===== config.mk =====
export PLATFORM = asap7
export DESIGN_NAME = ps2_pointer_tracker_flat
export DESIGN_NICKNAME = d
export VERILOG_FILES = /design/src/rtl/ps2_mouse_pkg.sv /design/src/rtl/ps2_pointer_tracker_if.sv /design/src/rtl/ps2_axis_accum.sv /design/src/rtl/ps2_pointer_tracker.sv /design/src/flat_wrapper.sv
export SDC_FILE = /design/constraint.sdc
export NUM_CORES = 1
export LEC_CHECK = 0
export ABC_AREA = 1
export ABC_CLOCK_PERIOD_IN_PS = 540
export BUFFER_PORTS_ARGS = -buffer_cell BUFx2_ASAP7_75t_R
export CORE_MARGIN = 0.75
export CORE_UTILIZATION = 56
export CORNER = TC
export DETAILED_ROUTE_END_ITERATION = 10
export PLACE_DENSITY = 0.8
export REMOVE_ABC_BUFFERS = 1
export SYNTH_ARGS = -nofsm -noshare
export SYNTH_HDL_FRONTEND = slang
export SYNTH_SLANG_ARGS = --single-unit
export TNS_END_PERCENT = 50

===== constraint.sdc =====
# times in ps, capacitances in fF
create_clock -name CLK -period 540 [get_ports CLK]
set_input_delay 27 -clock CLK [delete_from_list [all_inputs] [get_ports CLK]]
set_output_delay 27 -clock CLK [all_outputs]
set_load 3 [all_outputs]

===== src/rtl/ps2_mouse_pkg.sv =====
// Shared definitions for the PS/2 pointer path: packet FSM states, status-byte
// bit positions, packet lengths and the 9-bit delta decoder.
package ps2_mouse_pkg;

  typedef enum logic [2:0] {
    WAIT_B0,
    WAIT_B1,
    WAIT_B2,
    WAIT_B3,
    UPDATE
  } ps2_state_e;

  typedef enum int unsigned {
    ST_LEFT  = 0,
    ST_RIGHT = 1,
    ST_MID   = 2,
    ST_SYNC  = 3,
    ST_XSIGN = 4,
    ST_YSIGN = 5,
    ST_XOVF  = 6,
    ST_YOVF  = 7
  } status_bit_e;

  typedef enum int unsigned {
    PKT_LEN_STD   = 3,
    PKT_LEN_WHEEL = 4
  } pkt_len_e;

  // An overflowed axis reports the extreme value in the direction of its sign bit.
  function automatic logic signed [8:0] delta9(input logic sign, input logic ovf,
                                               input logic [7:0] mag);
    if (ovf) return sign ? 9'sh100 : 9'sh0FF;
    return signed'({sign, mag});
  endfunction

endpackage


===== src/rtl/ps2_pointer_tracker_if.sv =====
// Byte stream from the PS/2 mouse receiver into the pointer tracker.
interface ps2_pointer_tracker_if;
  logic [7:0] BYTE_IN;
  logic       BYTE_VALID;
  logic       BYTE_ERROR;

  modport master (output BYTE_IN, output BYTE_VALID, output BYTE_ERROR);
  modport slave  (input  BYTE_IN, input  BYTE_VALID, input  BYTE_ERROR);
endinterface


===== src/rtl/ps2_axis_accum.sv =====
// One pointer axis: decodes a PS/2 delta, scales it and accumulates into a
// position clamped to 0..limit-1 (CLAMP_EN=1) or saturated as signed W bits.
module ps2_axis_accum
  import ps2_mouse_pkg::*;
#(
  parameter int unsigned W          = 10,
  parameter int unsigned SENS_SHIFT = 0,
  parameter bit          CLAMP_EN   = 1'b1,
  parameter bit          NEGATE     = 1'b0
) (
  input  logic         CLK,
  input  logic         RESET,
  input  logic         load,
  input  logic         centre,
  input  logic         sign_in,
  input  logic         ovf_in,
  input  logic [7:0]   mag_in,
  input  logic [W-1:0] limit,
  output logic [W-1:0] pos
);
  localparam int unsigned SW = W + SENS_SHIFT + 2;
  localparam logic signed [SW-1:0] ZMAX = {{(SW-W+1){1'b0}}, {(W-1){1'b1}}};
  localparam logic signed [SW-1:0] ZMIN = ~ZMAX;

  logic [W-1:0]          pos_q, pos_d;
  logic [W-1:0]          hi, home, upd;
  logic signed [8:0]     d9;
  logic signed [SW-1:0]  ext_s, delta_s, cur_s, sum_s, hi_s;

  always_comb begin
    hi    = (limit == '0) ? '0 : limit - 1'b1;
    home  = CLAMP_EN ? (limit >> 1) : '0;
    hi_s  = {{(SW-W){1'b0}}, hi};
    d9    = delta9(sign_in, ovf_in, mag_in);
    ext_s = {{(SW-9){d9[8]}}, d9};
    delta_s = ext_s <<< SENS_SHIFT;
    if (CLAMP_EN) cur_s = {{(SW-W){1'b0}}, pos_q};
    else          cur_s = {{(SW-W){pos_q[W-1]}}, pos_q};
    sum_s = NEGATE ? (cur_s - delta_s) : (cur_s + delta_s);

    if (CLAMP_EN) begin
      if (sum_s[SW-1])      upd = '0;
      else if (sum_s > hi_s) upd = hi;
      else                  upd = sum_s[W-1:0];
    end else begin
      if (sum_s > ZMAX)      upd = ZMAX[W-1:0];
      else if (sum_s < ZMIN) upd = ZMIN[W-1:0];
      else                   upd = sum_s[W-1:0];
    end

    // Centring beats a packet update; a shrunk limit pulls the position in.
    pos_d = pos_q;
    if (centre)                     pos_d = home;
    else if (load)                  pos_d = upd;
    else if (CLAMP_EN && pos_q > hi) pos_d = hi;
  end

  always_ff @(posedge CLK) begin
    if (RESET) pos_q <= home;
    else       pos_q <= pos_d;
  end

  assign pos = pos_q;

endmodule


===== src/rtl/ps2_pointer_tracker.sv =====
// PS/2 packet assembler with sync/timeout checking feeding saturated X/Y/Z
// position accumulators; INTR pulses once per accepted packet.
module ps2_pointer_tracker
  import ps2_mouse_pkg::*;
#(
  parameter int unsigned COORD_W     = 10,
  parameter int unsigned Z_W         = 8,
  parameter bit          WHEEL_EN    = 1'b0,
  parameter int unsigned SENS_SHIFT  = 0,
  parameter bit          INVERT_Y    = 1'b1,
  parameter int unsigned TIMEOUT_CYC = 200000
) (
  input  logic               CLK,
  input  logic               RESET,
  ps2_pointer_tracker_if.slave rx,
  input  logic [COORD_W-1:0] LIMIT_X,
  input  logic [COORD_W-1:0] LIMIT_Y,
  input  logic               CENTRE,
  output logic [COORD_W-1:0] MOUSE_X,
  output logic [COORD_W-1:0] MOUSE_Y,
  output logic [Z_W-1:0]     MOUSE_Z,
  output logic [7:0]         MOUSE_STATUS,
  output logic               INTR,
  output logic               SYNC_ERR
);
  localparam int unsigned CW = $clog2(TIMEOUT_CYC + 1);
  localparam logic [CW-1:0] TO_LIM = CW'(TIMEOUT_CYC);

  ps2_state_e    state_q, state_d;
  logic [CW-1:0] cnt_q, cnt_d;
  logic [7:0]    b0_q, b0_d, dx_q, dx_d, dy_q, dy_d, status_q, status_d;
  logic          intr_q, sync_err_q, sync_err_d;
  logic          load;
  logic [7:0]    dy_src;
  logic [3:0]    dz_nib;

  // The final byte feeds the accumulators directly so results land on the
  // UPDATE cycle itself, one cycle after the last strobe.
  always_comb begin
    state_d    = state_q;
    cnt_d      = '0;
    b0_d       = b0_q;
    dx_d       = dx_q;
    dy_d       = dy_q;
    status_d   = status_q;
    sync_err_d = 1'b0;
    load       = 1'b0;
    dy_src     = dy_q;
    dz_nib     = '0;
    unique case (state_q)
      WAIT_B0: begin
        if (rx.BYTE_ERROR || (rx.BYTE_VALID && !rx.BYTE_IN[ST_SYNC])) sync_err_d = 1'b1;
        else if (rx.BYTE_VALID) begin
          b0_d    = rx.BYTE_IN;
          state_d = WAIT_B1;
        end
      end
      UPDATE: state_d = WAIT_B0;
      default: begin
        if (rx.BYTE_ERROR) begin
          state_d    = WAIT_B0;
          sync_err_d = 1'b1;
        end else if (rx.BYTE_VALID) begin
          unique case (state_q)
            WAIT_B1: begin
              dx_d    = rx.BYTE_IN;
              state_d = WAIT_B2;
            end
            WAIT_B2: begin
              dy_d = rx.BYTE_IN;
              if (WHEEL_EN) state_d = WAIT_B3;
              else begin
                dy_src  = rx.BYTE_IN;
                load    = 1'b1;
                state_d = UPDATE;
              end
            end
            default: begin
              dz_nib  = rx.BYTE_IN[3:0];
              load    = 1'b1;
              state_d = UPDATE;
            end
          endcase
        end else begin
          cnt_d = cnt_q + 1'b1;
          if (cnt_d == TO_LIM) begin
            cnt_d      = '0;
            state_d    = WAIT_B0;
            sync_err_d = 1'b1;
          end
        end
      end
    endcase
    if (load) status_d = b0_q;
  end

  always_ff @(posedge CLK) begin
    if (RESET) begin
      state_q    <= WAIT_B0;
      cnt_q      <= '0;
      b0_q       <= '0;
      dx_q       <= '0;
      dy_q       <= '0;
      status_q   <= '0;
      intr_q     <= 1'b0;
      sync_err_q <= 1'b0;
    end else begin
      state_q    <= state_d;
      cnt_q      <= cnt_d;
      b0_q       <= b0_d;
      dx_q       <= dx_d;
      dy_q       <= dy_d;
      status_q   <= status_d;
      intr_q     <= load;
      sync_err_q <= sync_err_d;
    end
  end

  ps2_axis_accum #(.W(COORD_W), .SENS_SHIFT(SENS_SHIFT), .CLAMP_EN(1'b1), .NEGATE(1'b0)) u_x (
    .CLK(CLK), .RESET(RESET), .load(load), .centre(CENTRE),
    .sign_in(b0_q[ST_XSIGN]), .ovf_in(b0_q[ST_XOVF]), .mag_in(dx_q),
    .limit(LIMIT_X), .pos(MOUSE_X)
  );

  ps2_axis_accum #(.W(COORD_W), .SENS_SHIFT(SENS_SHIFT), .CLAMP_EN(1'b1), .NEGATE(INVERT_Y)) u_y (
    .CLK(CLK), .RESET(RESET), .load(load), .centre(CENTRE),
    .sign_in(b0_q[ST_YSIGN]), .ovf_in(b0_q[ST_YOVF]), .mag_in(dy_src),
    .limit(LIMIT_Y), .pos(MOUSE_Y)
  );

  ps2_axis_accum #(.W(Z_W), .SENS_SHIFT(SENS_SHIFT), .CLAMP_EN(1'b0), .NEGATE(1'b0)) u_z (
    .CLK(CLK), .RESET(RESET), .load(load), .centre(CENTRE),
    .sign_in(dz_nib[3]), .ovf_in(1'b0), .mag_in({{4{dz_nib[3]}}, dz_nib}),
    .limit('0), .pos(MOUSE_Z)
  );

  assign MOUSE_STATUS = status_q;
  assign INTR         = intr_q;
  assign SYNC_ERR     = sync_err_q;

endmodule


===== src/flat_wrapper.sv =====
// flat-port wrapper written by rule: the top's interface ports become plain ports
module ps2_pointer_tracker_flat import ps2_mouse_pkg::*;
#(
  parameter int unsigned COORD_W     = 10,
  parameter int unsigned Z_W         = 8,
  parameter bit          WHEEL_EN    = 1'b0,
  parameter int unsigned SENS_SHIFT  = 0,
  parameter bit          INVERT_Y    = 1'b1,
  parameter int unsigned TIMEOUT_CYC = 200000
)
  (CLK, RESET, LIMIT_X, LIMIT_Y, CENTRE, MOUSE_X, MOUSE_Y, MOUSE_Z, MOUSE_STATUS, INTR, SYNC_ERR, rx_BYTE_IN, rx_BYTE_VALID, rx_BYTE_ERROR);
  ps2_pointer_tracker_if rx_i ();
  input  logic CLK;
  input  logic RESET;
  input  logic [COORD_W-1:0] LIMIT_X;
  input  logic [COORD_W-1:0] LIMIT_Y;
  input  logic CENTRE;
  output logic [COORD_W-1:0] MOUSE_X;
  output logic [COORD_W-1:0] MOUSE_Y;
  output logic [Z_W-1:0] MOUSE_Z;
  output logic [7:0] MOUSE_STATUS;
  output logic INTR;
  output logic SYNC_ERR;
  input wire logic [$bits(rx_i.BYTE_IN)-1:0] rx_BYTE_IN;
  input wire logic [$bits(rx_i.BYTE_VALID)-1:0] rx_BYTE_VALID;
  input wire logic [$bits(rx_i.BYTE_ERROR)-1:0] rx_BYTE_ERROR;
  assign rx_i.BYTE_IN = rx_BYTE_IN;
  assign rx_i.BYTE_VALID = rx_BYTE_VALID;
  assign rx_i.BYTE_ERROR = rx_BYTE_ERROR;
  ps2_pointer_tracker #(.COORD_W(COORD_W), .Z_W(Z_W), .WHEEL_EN(WHEEL_EN), .SENS_SHIFT(SENS_SHIFT), .INVERT_Y(INVERT_Y), .TIMEOUT_CYC(TIMEOUT_CYC)) u_core (.CLK(CLK), .RESET(RESET), .rx(rx_i), .LIMIT_X(LIMIT_X), .LIMIT_Y(LIMIT_Y), .CENTRE(CENTRE), .MOUSE_X(MOUSE_X), .MOUSE_Y(MOUSE_Y), .MOUSE_Z(MOUSE_Z), .MOUSE_STATUS(MOUSE_STATUS), .INTR(INTR), .SYNC_ERR(SYNC_ERR));
endmodule

==> qor.yml, run 1 <==
synth_comb_area_leader: "compound AO/OA/AOI/OAI gates"
coreArea_sq_um: 206
async_flop_share_pct: 0
cts_made_buffers: 9
synthSimpleGateAreaFrac_pct: 28.0
wl_mm: 2.31
netlist_area_sq_um: 116
htreeDepth: 3
outcome: "complete, but fails checks"
r2r-start: "u_core.b0_q[4]"
cts_tree: "built"
layout.nets: 1243
vias: 8940
drive_gt1_share_pct: 34.8
tns_ps: -213
r2r_cells: 23
hold_start: "LIMIT_X[7]"
port_buffers: 70
switching_share_pct: 41.4
timing.hold.ws_ps: 2.21
cp_common_cell: "NAND2x1"
grt_max_degree: 39
ioPinCount: 71
wire_per_inst_um: 1.76
cp.arrival_ps: 614
clock_path_buffers: 2
combPwrFrac_pct: 50.0
wl_m3_mm: 1.17
ys_ff_latch: 83
max_cap_viol_count: 0
powerDensity_mw_per_mm2: 4690
wl_m4_um: 218
switchingPower_mw: 0.264
max-vdd-ir-drop_v: 0.00186
gr-usage-all-layers_pct: 11.5
p_leak_nw: 123
worstSetupEndpointType: "register"
gp_congestion: 0.580
rows: 53
clk_pin_slew_ps: 32
period_minus_slack_ps: 559
dr.max_layer_used: "M5"
slowest_stage: "DFFHQNx1"
wl_m2_um: 881
p_total_mw: 0.638
hpwlAfterDp_mm: 1.91
clockPowerShare_pct: 19.2
crit_chain: "INVx1 -> NOR2x1 -> AO21x1 -> NAND2x1 -> FAx1 -> FAx1 -> INVx1 -> FAx1 -> INVx1 -> MAJx2 -> OA21x2 -> AO221x1 -> NAND2x1 -> XOR2x2 -> NAND2x1 -> OA21x2 -> INVx2 -> OAI21x1 -> NAND2x1 -> BUFx6f -> NAND2x2 -> AOI22x1 -> OAI21x1"
period_share_pct: 104
cp.required_ps: 595
startpoint_type: "register"
rsz0062_at_grt: "yes"
violations: "setup timing"
synth.avg_cell_area_sq_um: 0.115
synth_xor_xnor_area_share_pct: 7.60
start_util_pct: 56.5
syn2layout_area_growth_pct: 17.1
dieHeight_um: 15.9
globalRouteOverflowTotal: 0
yosys.area_share.adder_pct: 2.73
crit_path_max_fanout: 7
synth-compound-area-share_pct: 31.5
p_int_mw: 0.374
clk_latency_ps: 68
crit_start: "u_core.b0_q[4]"
ant_nets: 0
yosysSeqAreaShare_pct: 20.8
worst_slew_pin_slew_ps: 200
ys_types: 44
setup_viol: 22
die-area_sq_um: 253
max_clock_freq_mhz: 1790
drt_iter0_drc: 155
drc: 0
slowest_delay_ps: 58
slew_violations: 0
synthFlopType: "DFFHQNx1"
cts_sinks: 83
crit_type: "reg2reg"
max-slew-margin-rel_pct: 37.4
grt_pass1_wl_mm: 3.79
vias_per_cell: 6.82
place_area_sq_um: 131
diodes: 0
clock_skew_ps: 6.30
pre_cts_slack_ps: -16.9
setup_ws_ps: -19.0
pwr-share-seq_pct: 30.8
netlist_instances: 1013
hold_class: "in2reg"
worstHoldPathCells: 5
final_area_sq_um: 136
cts-root-buf: "BUFx4"
grt_pass1_vias: 8353
firstDrtPassIters: 6
die_w_um: 15.9
ys_warn_count: 1
hold_viol_final: 0
==> Yosys cell counts (all sizes together) (29+ instances only) <==
master	n	area, sq um
XOR2	45	7.22
OA21	67	6.84
INV	179	8.06
AND2	35	3.06
OAI21	95	11.1
NOR2	95	8.54
NAND2	97	8.84
AO21	47	4.11
AOI21	88	10.3
NAND3	29	4.78
DFFHQN	83	24.2
BUF	32	2.83
==> worst max-delay path: cells and delay by family, from the launching register on <==
kind,cells,cell delay (ps)
AO/OA/AOI/OAI,7,157
adder cells (fa/ha/maj),4,109
XOR/XNOR,1,34
flip-flops,1,58
AND/OR/NAND/NOR,6,95
buffers and inverters,5,93
==> layout by cell type, fill, tap and decap left out, drive strengths merged <==
cell and count:
AOI221 6, AO22 2, OAI22 1, AND4 5, XNOR2 10, OA21 67
AND5 2, AOI211 7, MAJ 7, NOR2 95, NOR3 14, XOR2 45
AOI21 88, AND3 24, OR3 11, BUF 218, OR2 5, CKINVDC 1
INV 183, AO21 47, NAND3 29, AO32 1, AOI22 7, OR4 5
OA211 1, AO221 1, NAND2 97, FA 11, AND2 35, OR5 1
OAI21 95, DFFHQN 83
==> cell type report <==
type,count,area (sq um)
inverters,179,8.11
clock buffers,11,1.33
well taps,106,3.09
flip-flops and latches,83,24.2
repair buffers,207,17.3
clock inverters,5,0.714
fillers,1036,69.6
multi-input cells,719,81.2
==> power by group through the flow <==
| stage | clock (mW) | sequential [mW] | combinational [mW] |
|---|---|---|---|
| detailed placement | 0 | 0.204 | 0.312 |
| CTS | 0.123 | 0.196 | 0.317 |
| global route | 0.130 | 0.197 | 0.334 |
| floorplan | 0 | 0.204 | 0.238 |
| finish | 0.122 | 0.196 | 0.319 |
| global placement | 0 | 0.204 | 0.309 |
==> metrics by stage <==
| stage | utilization (%) | instances |
|---|---|---|
| 3_5_place_dp | 63.8 | 1262 |
| 6_report | 66.2 | 1310 |
| 5_1_grt | 66.2 | 1310 |
| 2_1_floorplan | - | 981 |
| 4_1_cts | 65.7 | 1300 |
| 3_3_place_gp | 63.8 | 1262 |
==> sequential cells by signal (all words and copies together), names as in the netlist <==
signal	count
u_core.dx_q	8
u_core.MOUSE_STATUS	8
u_core.u_y.pos	10
u_core.state_q	3
u_core.SYNC_ERR	1
u_core.u_x.pos	10
u_core.INTR	1
u_core.dy_q	8
u_core.u_z.pos	8
u_core.b0_q	8
u_core.cnt_q	18
==> per-layer routing <==
layer	track usage, %	up-vias
M3	24.0	425
M1	-	3650
M4	2.61	58
M7	0	-
M2	27.1	4807
M5	2.05	0
M6	0	0
==> repair_timing <==
item	CTS	global route
pin swaps	4	5
hold buffers	17	4
setup endpoints to repair	27	27
setup buffers	4	6
resized for setup	7	2
hold endpoints to repair	25	4
cloned	1	0
==> final timing paths <==
check                           slack (ps)                 to
worst max-delay path                   -19  u_core.u_x.pos[0]
worst min-delay path                     2  u_core.u_x.pos[6]
worst max register to register         -19  u_core.u_x.pos[0]
worst min register to register          61  u_core.u_z.pos[1]
==> cell families after synthesis <==
| logic type | after synthesis |
|---|---|
| buf+inv | 211 |
| simple gates | 323 |
| fa+ha+maj | 18 |
| compound gates | 323 |
| flops | 83 |
| xor+xnor | 55 |
Power figures use the tool's default switching activity.
==> run 2: changes to the inputs <==
Settings changed: BUFFER_PORTS_ARGS -buffer_cell BUFx2_ASAP7_75t_R to -buffer_cell BUFx4_ASAP7_75t_R, GPL_TIMING_DRIVEN set to 0.
==> qor.yml, run 2 (synthesis results as in run 1) <==
grt_pass1_vias: 8090  # -3.1%
violations: "setup timing"
cts_sinks: 83  # unchanged
rows: 53  # unchanged
whs_endpoint: "u_core.state_q[1]"
n_fill_cell: 1069  # +3.2%
firstDrtPassIters: 4  # -2
cp.arrival_ps: 639  # +25 ps
wire_per_inst_um: 1.86  # +5.3%
rrSetupSlack_ps: -46  # -27 ps
worstSetupEndpointType: "register"
max-slew-margin-rel_pct: 3.55  # -34 points
top_register: "u_core.cnt_q"
cts_tree: "built"
diodes: 0  # unchanged
drt_iter0_drc: 161  # +3.9%
port_buffers: 70  # unchanged
clock_path_buffers: 2  # unchanged
max-vdd-ir-drop_v: 0.00235  # +27%
die-area_sq_um: 253  # unchanged
hold_start: "rx_BYTE_VALID"
clk_latency_ps: 66  # -2 ps
r2r_cells: 22  # -4.3%
startpoint_type: "register"
ioPinCount: 71  # unchanged
setup_ws_ps: -46.3  # -27.4 ps
hold_viol_final: 0  # unchanged
die_w_um: 15.9  # unchanged
max_cap_viol_count: 0  # unchanged
layout_common_cells: "165 x INVx1, 95 x OAI21x1, 91 x NOR2x1"
period_minus_slack_ps: 586  # +27.4 ps
start_util_pct: 56.5  # unchanged
htreeDepth: 3  # unchanged
ant_nets: 0  # unchanged
pre_cts_slack_ps: -199  # -182 ps
period_share_pct: 109  # +5.1 points
grt_pass1_wl_mm: 3.74  # -1.3%
gp_congestion: 0.575  # -0.91%
cp.required_ps: 593  # -3 ps
rsz0062_at_grt: "yes"
outcome: "complete, but fails checks"
multiInputGateArea_sq_um: 81.7  # +0.63%
max_clock_freq_mhz: 1710  # -4.7%
crit_path_max_fanout: 7  # unchanged
wl_m2_um: 880  # -0.11%
drc: 0  # unchanged
vias: 8746  # -2.2%
syn2layout_area_growth_pct: 14.5
vias_per_cell: 7.05  # +3.4%
grt_max_degree: 44  # +13%
largest_reg_flops: 18  # unchanged
worstHoldPathCells: 4  # -1
final_common_cell: "INVx1"
hold_class: "in2reg"
cts_made_buffers: 9  # unchanged
clock_skew_ps: 5.20  # -1.10 ps
powerDensity_mw_per_mm2: 4740  # +1.1%
coreArea_sq_um: 206  # unchanged
slew_violations: 0  # unchanged
hpwlAfterDp_mm: 1.77  # -7.3%
r2r_end: "u_core.u_x.pos[0]"
layout.nets: 1174  # -5.6%
cts-root-buf: "BUFx4"
dieHeight_um: 15.9  # unchanged
crit_type: "reg2reg"
wl_m3_mm: 1.14  # -2.1%
wl_m4_um: 232  # +6.4%
globalRouteOverflowTotal: 0  # unchanged
gr-usage-all-layers_pct: 11.4  # -0.13 points
drive_gt1_share_pct: 31.6  # -3.2 points
r2r-start: "u_core.b0_q[4]"
seq_area_sq_um: 24.3  # +0.24%
worst_slew_pin_slew_ps: 309  # +108 ps
p_leak_nw: 119  # -2.5%
clk_pin_slew_ps: 30  # -2 ps
tns_ps: -865  # -652 ps
wl_mm: 2.30  # -0.30%
setup_viol: 27  # +23%
timing.hold.ws_ps: 3.23  # +1.02 ps
run 2: changes by cell type in the layout (fill, tap and decap cells not counted), sizes merged:
cell / delta
BUF: -70
INV: -2
NAND2: +1
NOR2: +1
run 2: layer usage:
layer  share of wire (%)  track usage (%)
M2                    38             27.1
M3                    50             23.4
M4                    10             2.35
M5                   2.1             2.22
M6                     0                0
M7                     0                0
run 2: per-stage QoR:
step	utilization, %	instances	power (mW)	cell area [sq um]
6_report	64.7	1240	0.630	133
2_1_floorplan	-	981	0.442	113
5_1_grt	64.7	1240	0.650	133
4_1_cts	64.2	1229	0.626	132
3_5_place_dp	60.2	1158	0.484	124
3_3_place_gp	60.1	1157	0.481	124
run 2: how the worst max path moves through the flow:
stage	end	cells after the start	start
5_1_grt	u_core.u_z.pos[3]	19	u_core.state_q[0]
3_3_place_gp	u_core.u_z.pos[0]	20	rx_BYTE_VALID
6_report	u_core.u_x.pos[0]	22	u_core.b0_q[4]
2_1_floorplan	u_core.u_z.pos[0]	18	u_core.state_q[0]
3_5_place_dp	u_core.u_z.pos[0]	21	rx_BYTE_VALID
4_1_cts	u_core.u_x.pos[0]	22	u_core.b0_q[4]
run 2: area by class of cell:
type / count / share of cell area (%)
multi-input cells: 721 / 61.5
well taps: 106 / 2.33
flip-flops and latches: 83 / 18.3
clock inverters: 3 / 0.406
clock buffers: 12 / 1.16
repair buffers: 136 / 10.2
inverters: 179 / 6.21
run 2: what timing repair did:
action                     in CTS  in global routing
setup buffers                  40                  8
setup endpoints to repair      44                 30
gates resized for setup        31                  2
pin swaps                      30                 20
hold buffers                   12                  3
gates cloned                    4                  0
hold endpoints to repair       21                  3
run 2: worst max-delay path, cell delays in order (launching register included):
cell	delay [ps]
DFFHQNx1	61
INVx2	21
NOR2x2	20
AO21x1	31
NAND2x1	16
FAx1	25
FAx1	28
INVx1	18
FAx1	23
INVx1	23
MAJx2	31
OA21x2	25
AO221x1	34
NAND2x1	17
XOR2x2	33
NAND2x1	12
OA21x2	24
INVx2	7
OAI21x1	37
NAND2x2	28
NAND2x1	22
AOI22x1	13
OAI21x1	17
run 2: where the power goes:
group | switching, mW | internal, mW
Clock | 0.0695 | 0.0575
Sequential | 0.00775 | 0.189
Combinational | 0.182 | 0.123
